`src/rtl/operand_sequencer_pkg.sv`:
```
// Shared definitions for the operand sequencer front end: op codes, step
// state codes and default button timing.
package operand_sequencer_pkg;

  localparam int unsigned DEFAULT_DEBOUNCE_CYCLES = 500000;
  localparam int unsigned DEFAULT_SYNC_STAGES     = 2;

  typedef enum logic [1:0] {
    OP_AND = 2'b00,
    OP_OR  = 2'b01,
    OP_XOR = 2'b10,
    OP_NOT = 2'b11
  } op_t;

  typedef enum logic [2:0] {
    SEL_OP = 3'd0,
    LOAD_A = 3'd1,
    LOAD_B = 3'd2,
    RUN    = 3'd3,
    SHOW   = 3'd4
  } step_t;

  function automatic logic is_unary(input op_t op);
    return op == OP_NOT;
  endfunction

endpackage

```
`src/rtl/operand_sequencer_key_debounce.sv`:
```
// Pushbutton conditioner: synchronizer, stable-level debounce counter and a
// one-cycle strobe on each accepted press (falling edge of the accepted level).
module key_debounce
  import operand_sequencer_pkg::*;
#(
  parameter int unsigned DEBOUNCE_CYCLES = DEFAULT_DEBOUNCE_CYCLES,
  parameter int unsigned SYNC_STAGES     = DEFAULT_SYNC_STAGES
) (
  input  logic clk,
  input  logic reset_n,
  input  logic key_n,
  output logic pressPulse,
  output logic level
);

  localparam int unsigned    CW       = (DEBOUNCE_CYCLES > 1) ? $clog2(DEBOUNCE_CYCLES) : 1;
  localparam logic [CW-1:0]  CNT_LAST = CW'(DEBOUNCE_CYCLES - 1);
  localparam logic [CW-1:0]  CNT_ONE  = CW'(1);

  logic [SYNC_STAGES-1:0] r_sync;
  logic [CW-1:0]          r_cnt;
  logic                   r_level;
  logic                   r_pulse;
  logic                   w_sync;

  assign w_sync = r_sync[SYNC_STAGES-1];

  // The counter only runs while the synchronized level disagrees with the
  // accepted one, so any bounce back to the accepted level restarts it.
  always_ff @(posedge clk or negedge reset_n) begin
    if (!reset_n) begin
      r_sync  <= '1;
      r_cnt   <= '0;
      r_level <= 1'b1;
      r_pulse <= 1'b0;
    end else begin
      r_sync  <= {r_sync[SYNC_STAGES-2:0], key_n};
      r_pulse <= 1'b0;
      if (w_sync == r_level) begin
        r_cnt <= '0;
      end else if (r_cnt == CNT_LAST) begin
        r_level <= w_sync;
        r_cnt   <= '0;
        r_pulse <= ~w_sync;
      end else begin
        r_cnt <= r_cnt + CNT_ONE;
      end
    end
  end

  assign pressPulse = r_pulse;
  assign level      = r_level;

endmodule

```
`src/rtl/operand_sequencer.sv`:
```
// Steps the user through op select, operand A, operand B (skipped for NOT),
// one run cycle and result display, driving the logical unit and latching its result.
module operand_sequencer
  import operand_sequencer_pkg::*;
#(
  parameter int unsigned DEBOUNCE_CYCLES = DEFAULT_DEBOUNCE_CYCLES,
  parameter int unsigned SYNC_STAGES     = DEFAULT_SYNC_STAGES
) (
  input  logic       clk,
  input  logic       reset_n,
  input  logic [7:0] switches,
  input  logic       enterKey_n,
  input  logic       clearKey_n,
  input  logic [7:0] resultIn,
  output logic [3:0] x,
  output logic [3:0] y,
  output logic [7:0] z,
  output logic [1:0] operation,
  output logic       operandValid,
  output logic [7:0] resultLatched,
  output logic [2:0] stepState
);

  logic w_enter_pulse;
  logic w_clear_pulse;
  // Debounced levels are available for status use but not needed here.
  logic w_enter_level_unused;
  logic w_clear_level_unused;

  key_debounce #(
    .DEBOUNCE_CYCLES (DEBOUNCE_CYCLES),
    .SYNC_STAGES     (SYNC_STAGES)
  ) u_enter_key (
    .clk        (clk),
    .reset_n    (reset_n),
    .key_n      (enterKey_n),
    .pressPulse (w_enter_pulse),
    .level      (w_enter_level_unused)
  );

  key_debounce #(
    .DEBOUNCE_CYCLES (DEBOUNCE_CYCLES),
    .SYNC_STAGES     (SYNC_STAGES)
  ) u_clear_key (
    .clk        (clk),
    .reset_n    (reset_n),
    .key_n      (clearKey_n),
    .pressPulse (w_clear_pulse),
    .level      (w_clear_level_unused)
  );

  step_t      r_state, w_state_nxt;
  op_t        r_op, w_op_nxt;
  logic [3:0] r_x, w_x_nxt;
  logic [3:0] r_y, w_y_nxt;
  logic [7:0] r_z, w_z_nxt;
  logic [7:0] r_result, w_result_nxt;
  logic       r_valid, w_valid_nxt;

  always_ff @(posedge clk or negedge reset_n) begin
    if (!reset_n) begin
      r_state <= SEL_OP;
    end else begin
      r_state <= w_state_nxt;
    end
  end

  always_ff @(posedge clk or negedge reset_n) begin
    if (!reset_n) begin
      r_op     <= OP_AND;
      r_x      <= '0;
      r_y      <= '0;
      r_z      <= '0;
      r_result <= '0;
      r_valid  <= 1'b0;
    end else begin
      r_op     <= w_op_nxt;
      r_x      <= w_x_nxt;
      r_y      <= w_y_nxt;
      r_z      <= w_z_nxt;
      r_result <= w_result_nxt;
      r_valid  <= w_valid_nxt;
    end
  end

  always_comb begin
    w_state_nxt  = r_state;
    w_op_nxt     = r_op;
    w_x_nxt      = r_x;
    w_y_nxt      = r_y;
    w_z_nxt      = r_z;
    w_result_nxt = r_result;

    // Clear takes priority over everything, including a coincident enter.
    if (w_clear_pulse) begin
      w_state_nxt  = SEL_OP;
      w_op_nxt     = OP_AND;
      w_x_nxt      = '0;
      w_y_nxt      = '0;
      w_z_nxt      = '0;
      w_result_nxt = '0;
    end else begin
      case (r_state)
        SEL_OP: begin
          if (w_enter_pulse) begin
            w_op_nxt    = op_t'(switches[1:0]);
            w_state_nxt = LOAD_A;
          end
        end
        LOAD_A: begin
          if (w_enter_pulse) begin
            if (is_unary(r_op)) begin
              w_z_nxt     = switches;
              w_x_nxt     = '0;
              w_y_nxt     = '0;
              w_state_nxt = RUN;
            end else begin
              w_x_nxt     = switches[3:0];
              w_z_nxt     = '0;
              w_state_nxt = LOAD_B;
            end
          end
        end
        LOAD_B: begin
          if (w_enter_pulse) begin
            w_y_nxt     = switches[3:0];
            w_state_nxt = RUN;
          end
        end
        RUN: begin
          w_result_nxt = resultIn;
          w_state_nxt  = SHOW;
        end
        SHOW: begin
          if (w_enter_pulse) begin
            w_state_nxt = SEL_OP;
          end
        end
        default: begin
          w_state_nxt = SEL_OP;
        end
      endcase
    end

    w_valid_nxt = (w_state_nxt == RUN) || (w_state_nxt == SHOW);
  end

  assign x             = r_x;
  assign y             = r_y;
  assign z             = r_z;
  assign operation     = r_op;
  assign operandValid  = r_valid;
  assign resultLatched = r_result;
  assign stepState     = r_state;

endmodule

```
`config.mk`:
```
export PLATFORM = asap7
export DESIGN_NAME = operand_sequencer
export DESIGN_NICKNAME = d
export VERILOG_FILES = /design/src/rtl/operand_sequencer_pkg.sv /design/src/rtl/operand_sequencer_key_debounce.sv /design/src/rtl/operand_sequencer.sv
export SDC_FILE = /design/constraint.sdc
export NUM_CORES = 1
export LEC_CHECK = 0
export ABC_AREA = 1
export BUFFER_PORTS_ARGS = -buffer_cell BUFx2_ASAP7_75t_R
export CAP_MARGIN = 20
export CORE_ASPECT_RATIO = 0.8
export CORE_MARGIN = 0.5
export CORE_UTILIZATION = 35
export CORNER = TC
export DETAILED_ROUTE_END_ITERATION = 7
export GPL_TIMING_DRIVEN = 0
export HOLD_SLACK_MARGIN = 8.0
export MAX_ROUTING_LAYER = M5
export SYNTH_ARGS = -nofsm -noshare
export SYNTH_HDL_FRONTEND = slang
export SYNTH_SLANG_ARGS = --single-unit
```
`constraint.sdc`:
```
# times in ps, capacitances in fF
create_clock -name clk -period 240 [get_ports clk]
set_input_delay 0 -clock clk [delete_from_list [all_inputs] [get_ports clk]]
set_output_delay 0 -clock clk [all_outputs]
set_load 10 [all_outputs]
```
==> results.sh, run 1 <==
export IMPL_syn_instance_count=426
export IMPL_antenna_cells_inserted=0
export IMPL_synth_async_sr_flop_share_pct=100
export IMPL_max_slew_margin_rel_pct=52.7
export IMPL_timing_clock_skew_ps=3.80
export IMPL_grt_max_degree=43
export IMPL_required_ps=286
export IMPL_routed_wire_length_per_instance_um=1.52
export IMPL_first_pass_grt_wire_length_um=1950
export IMPL_post_route_min_period_ps=239
export IMPL_slew_viol_final=0
export IMPL_area_growth_pct=36.2
export IMPL_fin_crit_sh_pct=99.7
export IMPL_power_density_nw_per_um2=6730
export IMPL_tightest_slew_ps=151
export IMPL_floorplan_io_pins=50
export IMPL_clk_pin_slew_worst_setup_hold_paths_ps=25
export IMPL_cp_data_arrival_time_ps=285
export IMPL_critPathKind="reg2reg"
export IMPL_synth_cell_area_um2=61.0
export IMPL_yosys_register_bits=76
export IMPL_hold_viol_final=0
export IMPL_cts_tree="done"
export IMPL_yosysTopAreaCellShare_pct=47.2
export IMPL_finalWeightedCongestion=0.580
export IMPL_htree_num_levels=3
export IMPL_clockRootBuffer="BUFx4"
export IMPL_initialDrtViolationCount=116
export IMPL_status="completed"
export IMPL_detailroute_via_count=4446
export IMPL_reg2regPathDepth=6
export IMPL_floorplan_core_area_um2=171
export IMPL_syn_area_per_cell_um2=0.143
export IMPL_fin_tns_setup_ps=0
export IMPL_synth_sequential_area_ratio_pct=47.2
export IMPL_cts_made_buffers=9
export IMPL_io_buffer_count=49
export IMPL_post_layout_net_count=703
export IMPL_post_synth_top_area_cell="DFFASRHQNx1"
export IMPL_die_area_um2=202
export IMPL_drc_violations_left=0
export IMPL_fmax_ghz=4.18
export IMPL_ant_nets=0
export IMPL_ys_flop_type="DFFASRHQNx1"
export IMPL_leakage_power_nw=65.8
export IMPL_per_cell_via_count_in_the_routed_design=5.74
export IMPL_worst_hold_path_type="in2async"
export IMPL_worst_setup_path_start_kind="register"
export IMPL_clock_tree_buffer_depth=2
export IMPL_synth_top_cells_by_area="DFFASRHQNx1 (47%), NOR2x1 (7.7%), NAND2x1 (6.7%)"
export IMPL_grt_ovfl_total=0
export IMPL_setup_reg_to_reg_worst_slack_ps=0.8
export IMPL_start_util_pct=35.8
export IMPL_synth_lib_cells_used_distinct=31
export IMPL_drt_total_wl_um=1180
export IMPL_post_dp_hpwl_um=780
export IMPL_drive_gt1_share_pct=37.4
export IMPL_cp_end_kind="register"
export IMPL_die_w_um=15.8
export IMPL_setup_viol=0
export IMPL_yosys_warnings=1
export IMPL_postLayoutCellArea_um2=83.1
export IMPL_grt_use_total_pct=9.70
export IMPL_cts_sink_count=76
export IMPL_synth_common_cells="DFFASRHQNx1 (76), INVx1 (75), NOR2x1 (54), NAND2x1 (47), AND3x1 (27)"
export IMPL_placed_area_um2=70.9
export IMPL_worst_path_max_fanout=6
export IMPL_insertion_delay_ps=64
export IMPL_number_of_standard_cell_rows_in_the_floorplan=43
export IMPL_chipHeight_um=12.8
export IMPL_rsz_0062_raised_after_global_routing="yes"
export IMPL_post_synth_top_count_cell="DFFASRHQNx1"
export IMPL_first_global_vias=4206
export IMPL_first_pass_iters=3
export IMPL_worst_ir_drop_vdd_mv=3.48
export IMPL_max_cap_viols=0
state kept, by name, summed over array words and instances (netlist names), 2 cells and up:
| signal | cells |
|---|---|
| z | 8 |
| u_clear_key.r_sync | 2 |
| u_enter_key.r_sync | 2 |
| x | 4 |
| u_clear_key.r_cnt | 19 |
| y | 4 |
| operation | 2 |
| stepState | 3 |
| u_enter_key.r_cnt | 19 |
| resultLatched | 8 |
layout by cell type (no fill, tap or decap), types with 8 or more instances in the layout:
cell,Yosys,routed
INVx2,4,9
OAI22x1,11,11
BUFx3,1,42
OR3x1,8,8
AO22x1,8,8
TIEHIx1,1,76
NAND2x2,6,10
OAI21x1,17,17
NOR2x2,7,9
BUFx2,2,130
DFFASRHQNx1,76,76
AO21x1,10,10
BUFx4,0,9
NOR2x1,54,52
AOI21x1,14,14
AND3x1,27,27
INVx1,75,70
NAND3x1,12,12
AND2x2,18,18
NAND2x1,47,43
per-layer routing:
layer  track usage (%)  wire, um  vias to the layer above
M1                   -         -                     1778
M6                   -         0                        0
M7                   -         0                        -
M5                1.76        19                        0
M4                2.16        96                       18
M3                14.4       570                      198
M2                18.3       492                     2452
area by class of cell:
cell class	instances	area (um^2)
sequential	76	28.8
timing repair buffer	171	13.6
clock buffer	12	1.37
multi-input combinational	265	29.1
tap	86	2.51
fill	870	87.4
clock inverter	4	0.379
inverter	80	3.66
buffer	4	0.379
tie	76	3.32
worst paths after layout:
| check | startpoint | end |
|---|---|---|
| worst max-delay path | stepState[2]$_DFF_PN0_ | y[0]$_DFFE_PN0P_ |
| max in group asynchronous | reset_n | u_clear_key.r_sync[0]$_DFF_PN1_ |
| worst min register to register | u_enter_key.r_sync[0]$_DFF_PN1_ | u_enter_key.r_sync[1]$_DFF_PN1_ |
| worst max register to register | stepState[2]$_DFF_PN0_ | y[0]$_DFFE_PN0P_ |
| worst min-delay path | reset_n | y[1]$_DFFE_PN0P_ |
| min in group clk | switches[4] | z[4]$_DFFE_PN0P_ |
power by group:
group          leakage [nW]  internal (mW)  total, mW  switching [mW]
Clock                  2.15          0.112      0.250           0.138
Sequential             12.1          0.240      0.244         0.00354
Combinational          51.5         0.0309     0.0653          0.0343
Total                  65.8          0.383      0.559           0.176
metrics by stage:
step                utilization (%)  instances  total power [mW]  hold WS, ps  setup WS [ps]
global route                   48.7        774             0.581         11.9          -5.41
global placement               41.3        636             0.287         6.02          -22.9
CTS                            47.3        752             0.563         10.8          -2.83
finish                         48.7        774             0.559         12.0          0.838
floorplan                         -        501             0.272        -26.7          -11.3
detailed placement             41.6        637             0.289         5.91          -26.4
critical path, cell delays in order, from the launching register on:
cell and delay (ps):
DFFASRHQNx1 83, NAND2x2 30, NOR2x2 17, AOI21x1 20
AOI21x1 28, BUFx3 30, OAI21x1 12
cell families after synthesis:
family          after synthesis  share of synthesized area (%)
xor+xnor                      7                           1.84
buf+inv                      84                           6.45
flops                        76                           47.2
simple gates                193                           31.9
compound gates               65                           12.6
other cells                   1                         0.0717
timing repair:
action	4_1_cts	5_1_grt
gates cloned	0	0
gates resized for setup	7	6
pin swaps	9	14
hold buffers	79	0
endpoints found under the setup margin	35	31
setup buffers	20	22
endpoints found under the hold margin	95	0
(Power assumes the default switching activity.)
==> run 2: changes to the inputs <==
- clock period: 240 -> 280 ps (I/O delays scaled with it)
==> results.sh, run 2 (synthesized netlist as in run 1, its figures left out) <==
export IMPL_insertion_delay_ps=65
export IMPL_first_pass_iters=2
export IMPL_cts_tree="done"
export IMPL_worst_path_dominant_cell_family="buffers and inverters"
export IMPL_initialDrtViolationCount=88
export IMPL_worst_path_max_delay_cell="DFFASRHQNx1"
export IMPL_number_of_standard_cell_rows_in_the_floorplan=43
export IMPL_timing_critical_path_from="u_clear_key.pressPulse$_DFF_PN0_"
export IMPL_critical_path_reg2reg_startpoint="u_clear_key.pressPulse$_DFF_PN0_"
export IMPL_timing_clock_skew_ps=4.42
export IMPL_m4WireLength_um=78
export IMPL_slew_viol_final=0
export IMPL_die_area_um2=202
export IMPL_detailroute_via_count=4262
export IMPL_placed_area_um2=71.0
export IMPL_cts_made_buffers=9
export IMPL_clk_pin_slew_worst_setup_hold_paths_ps=27
export IMPL_chipHeight_um=12.8
export IMPL_maxUsedRoutingLayer="M5"
export IMPL_antenna_cells_inserted=0
export IMPL_post_dp_hpwl_um=812
export IMPL_io_buffer_count=49
export IMPL_endpoint="z[7]$_DFFE_PN0P_"
export IMPL_setup_reg_to_reg_worst_slack_ps=6
export IMPL_slowest_delay_ps=88
export IMPL_hold_viol_final=0
export IMPL_die_w_um=15.8
export IMPL_fin_tns_setup_ps=0
export IMPL_leakage_power_nw=58.1
export IMPL_status="completed"
export IMPL_clockRootBuffer="BUFx4"
export IMPL_worst_hold_path_type="in2reg"
export IMPL_min_delay_path_depth=7
export IMPL_start_util_pct=35.8
export IMPL_drive_gt1_share_pct=31.6
export IMPL_routed_wire_length_per_instance_um=1.56
export IMPL_grt_max_degree=32
export IMPL_critical_path_reg2reg_endpoint="z[7]$_DFFE_PN0P_"
export IMPL_ant_nets=0
export IMPL_worst_setup_path_start_kind="register"
export IMPL_worst_ir_drop_vdd_mv=3.15
export IMPL_floorplan_io_pins=50
export IMPL_clock_tree_buffer_depth=2
export IMPL_post_route_min_period_ps=274
export IMPL_first_pass_grt_wire_length_um=1940
export IMPL_reg2regPathDepth=6
export IMPL_htree_num_levels=3
export IMPL_worst_path_buf_inv=4
export IMPL_critical_path_most_common_cell="BUFx2"
export IMPL_post_layout_net_count=667
export IMPL_finalWeightedCongestion=0.579
export IMPL_drt_total_wl_um=1150
export IMPL_cp_end_kind="register"
export IMPL_first_global_vias=4127
export IMPL_most_common_library_cell_in_the_layout_ignoring_fill_and_taps="BUFx2"
export IMPL_path_cells="INVx1, BUFx2, OR3x1, BUFx3, OAI22x1, BUFx2"
export IMPL_drc_violations_left=0
export IMPL_tightest_slew_ps=103
export IMPL_cp_data_arrival_time_ps=322
export IMPL_critPathKind="reg2reg"
export IMPL_per_cell_via_count_in_the_routed_design=5.78
export IMPL_fin_crit_sh_pct=97.8
export IMPL_largestRegisters="u_clear_key.r_cnt: 19 flops, u_enter_key.r_cnt: 19 flops"
export IMPL_power_density_nw_per_um2=5770
export IMPL_postLayoutCellArea_um2=78.8
export IMPL_required_ps=328
export IMPL_cts_sink_count=76
export IMPL_worst_path_max_fanout=10
export IMPL_wl_m2_um=509
export IMPL_area_growth_pct=29.1
export IMPL_cp_num_cells=6
export IMPL_max_slew_margin_rel_pct=67.8
export IMPL_setup_viol=0
export IMPL_mostFrequentLayoutCells="BUFx2 (134), DFFASRHQNx1 (76), TIEHIx1 (76), INVx1 (75), NOR2x1 (54)"
export IMPL_fmax_ghz=3.65
export IMPL_max_cap_viols=0
export IMPL_floorplan_core_area_um2=171
export IMPL_rsz_0062_raised_after_global_routing="no"
export IMPL_m3_wirelength_um=542
export IMPL_grt_ovfl_total=0
export IMPL_grt_use_total_pct=9.71
## run 2: cell count changes in the layout (fill, tap and decap cells not counted), moves of 4 or more
cell / change
NAND2x1: +4
INVx2: -5
INVx1: +5
NOR3x2: -4
NAND2x2: -4
BUFx2: +4
NOR3x1: +4
BUFx3: -41
## run 2: routing by layer
layer / GRT usage [%] / vias to the layer above
M1: - / 1710
M2: 18.5 / 2386
M3: 14.1 / 151
M4: 2.38 / 15
M5: 1.76 / 0
M6: - / 0
M7: - / -
## run 2: power by group
part	leakage, nW	internal [mW]	total, mW	switching [mW]
logic	44.2	0.0222	0.0501	0.0279
registers	12.1	0.206	0.209	0.00328
clock network	1.82	0.0710	0.195	0.124
total	58.1	0.299	0.455	0.156
## run 2: repair_timing
action / CTS / global route
endpoints found under the hold margin: 104 / 0
endpoints found under the setup margin: 0 / 4
gates resized for setup: 0 / 0
hold buffers: 83 / 0
setup buffers: 0 / 1
## run 2: worst min path at each step
stage                                       to  slack, ps   startpoint
6_report                      z[5]$_DFFE_PN0P_         15  switches[5]
5_1_grt                       z[5]$_DFFE_PN0P_         11  switches[5]
4_1_cts                       z[6]$_DFFE_PN0P_         11  switches[6]
3_5_place_dp   u_clear_key.r_sync[0]$_DFF_PN1_          6   clearKey_n
3_3_place_gp   u_clear_key.r_sync[0]$_DFF_PN1_          6   clearKey_n
2_1_floorplan    u_clear_key.level$_DFFE_PN1P_        -27      reset_n
## run 2: worst min-delay path, stage by stage
cell     delay, ps
BUFx2           15
BUFx2           17
BUFx2           17
INVx1            6
BUFx2           16
OAI22x1          7
BUFx2           18
## run 2: layout make-up
type	instances	area, um^2
plain buffers	4	0.350
tie cells	76	3.32
well taps	86	2.51
clock inverters	7	0.627
multi-input cells	265	28.2
clock buffers	9	0.919
repair buffers	135	10.4
inverters	80	3.59
flip-flops and latches	76	28.8
fillers	854	91.8
## run 2: per-stage QoR
stage / utilization [%] / cells / hold slack, ps / setup WS (ps) / total power [mW]
3_5_place_dp: 41.6 / 638 / 5.53 / 13.3 / 0.249
3_3_place_gp: 41.3 / 636 / 5.63 / 17.4 / 0.246
5_1_grt: 46.2 / 738 / 11.0 / 0.807 / 0.475
2_1_floorplan: - / 501 / -26.7 / 17.8 / 0.233
4_1_cts: 46.1 / 737 / 10.6 / 3.85 / 0.460
6_report: 46.2 / 738 / 14.9 / 6.14 / 0.455
==> run 3: changes to the inputs <==
- GPL_TIMING_DRIVEN: 0 -> not set
==> results.sh, run 3 (synthesized netlist as in run 1, its figures left out) <==
export IMPL_status="completed"
export IMPL_fin_crit_sh_pct=94.5
export IMPL_clock_tree_buffer_depth=2
export IMPL_critPathKind="reg2reg"
export IMPL_clk_pin_slew_worst_setup_hold_paths_ps=25
export IMPL_first_global_vias=4017
export IMPL_chipHeight_um=12.8
export IMPL_cp_data_arrival_time_ps=310
export IMPL_worst_path_max_fanout=6
export IMPL_per_cell_via_count_in_the_routed_design=5.71
export IMPL_cts_tree="done"
export IMPL_drt_total_wl_um=1120
export IMPL_max_slew_margin_rel_pct=61.5
export IMPL_hold_viol_final=0
export IMPL_tightest_slew_ps=123
export IMPL_timing_clock_skew_ps=3.78
export IMPL_insertion_delay_ps=64
export IMPL_post_cts_resized_instances=0
export IMPL_finalWeightedCongestion=0.572
export IMPL_grt_use_total_pct=9.46
export IMPL_setup_viol=0
export IMPL_reg2regPathDepth=7
export IMPL_worst_ir_drop_vdd_mv=2.88
export IMPL_drive_gt1_share_pct=31.8
export IMPL_post_route_min_period_ps=264
export IMPL_rsz_0062_raised_after_global_routing="no"
export IMPL_largestRegisters="u_clear_key.r_cnt: 19 flops, u_enter_key.r_cnt: 19 flops"
export IMPL_routed_wire_length_per_instance_um=1.52
export IMPL_worst_hold_path_type="in2async"
export IMPL_final_cells=740
export IMPL_power_density_nw_per_um2=6240
export IMPL_die_w_um=15.8
export IMPL_cts_sink_count=76
export IMPL_fmax_ghz=3.78
export IMPL_drc_violations_left=0
export IMPL_floorplan_io_pins=50
export IMPL_most_common_library_cell_in_the_layout_ignoring_fill_and_taps="BUFx2"
export IMPL_first_pass_iters=3
export IMPL_floorplan_core_area_um2=171
export IMPL_grt_ovfl_total=0
export IMPL_htree_num_levels=3
export IMPL_worst_setup_path_start_kind="register"
export IMPL_post_layout_net_count=669
export IMPL_start_util_pct=35.8
export IMPL_antenna_cells_inserted=0
export IMPL_post_place_cells=642
export IMPL_slew_viol_final=0
export IMPL_detailroute_via_count=4222
export IMPL_cts_made_buffers=9
export IMPL_grt_max_degree=29
export IMPL_io_buffer_count=49
export IMPL_die_area_um2=202
export IMPL_first_pass_grt_wire_length_um=1900
export IMPL_leakage_power_nw=59.1
export IMPL_ant_nets=0
export IMPL_clockRootBuffer="BUFx4"
export IMPL_required_ps=326
export IMPL_fin_tns_setup_ps=0
export IMPL_cp_end_kind="register"
export IMPL_initialDrtViolationCount=61
export IMPL_max_cap_viols=0
export IMPL_area_growth_pct=29.4
export IMPL_mostFrequentLayoutCells="BUFx2 (129), DFFASRHQNx1 (76), TIEHIx1 (76), INVx1 (75), NOR2x1 (54)"
export IMPL_number_of_standard_cell_rows_in_the_floorplan=43
export IMPL_post_dp_hpwl_um=809
## run 3: where the power goes
group          internal (mW)  switching, mW  total (mW)
sequential             0.206        0.00317       0.209
clock                  0.120          0.117       0.237
combinational         0.0194         0.0270      0.0464
total                  0.346          0.147       0.492
## run 3: timing repair
item / in CTS / in global routing
hold endpoints to repair: 51 / 0
hold buffers: 80 / 0
setup buffers: 0 / 2
endpoints found under the setup margin: 0 / 5
## run 3: worst paths after layout
check,start,end,slack (ps)
worst max-delay path,stepState[2]$_DFF_PN0_,y[1]$_DFFE_PN0P_,16
worst min-delay path,reset_n,u_clear_key.r_cnt[12]$_DFF_PN0_,9
worst min register to register,u_clear_key.r_sync[0]$_DFF_PN1_,u_clear_key.r_sync[1]$_DFF_PN1_,46
worst max register to register,stepState[2]$_DFF_PN0_,y[1]$_DFFE_PN0P_,16
min in group clk,switches[6],z[6]$_DFFE_PN0P_,16
max in group asynchronous,reset_n,u_enter_key.r_sync[0]$_DFF_PN1_,197
## run 3: critical path, cell delays in order, from the launching register on
cell	delay, ps
DFFASRHQNx1	81
BUFx6f	30
NAND2x2	14
NOR2x1	27
NAND2x1	21
AOI21x1	29
BUFx3	32
OAI21x1	12
## run 3: cell type report
class	count	area [um^2]
fillers	889	91.6
flip-flops and latches	76	28.8
multi-input cells	265	28.2
repair buffers	141	10.5
inverters	80	3.59
tie cells	76	3.32
well taps	86	2.51
clock buffers	13	1.71
clock inverters	3	0.292
## run 3: stage by stage
stage	hold slack (ps)	cell area (um^2)	total power [mW]	utilization (%)	setup slack, ps
after global routing	9.31	79.0	0.513	46.3	6.07
after CTS	8.19	78.7	0.499	46.2	9.12
final	8.58	79.0	0.492	46.3	15.5
after floorplan	-26.7	64.3	0.233	-	17.8
after detailed placement	5.79	70.9	0.246	41.6	18.0
after global placement	6.01	70.9	0.246	41.6	23.6
## run 3: per-layer routing
layer	track usage, %	share of wire, %	vias to the layer above	routed length, um
M1	-	-	1714	-
M2	18.1	44	2363	494
M3	13.8	48	132	534
M4	2.50	7.0	13	79
M5	1.35	1.3	0	15
M6	-	0	0	0
M7	-	0	-	0
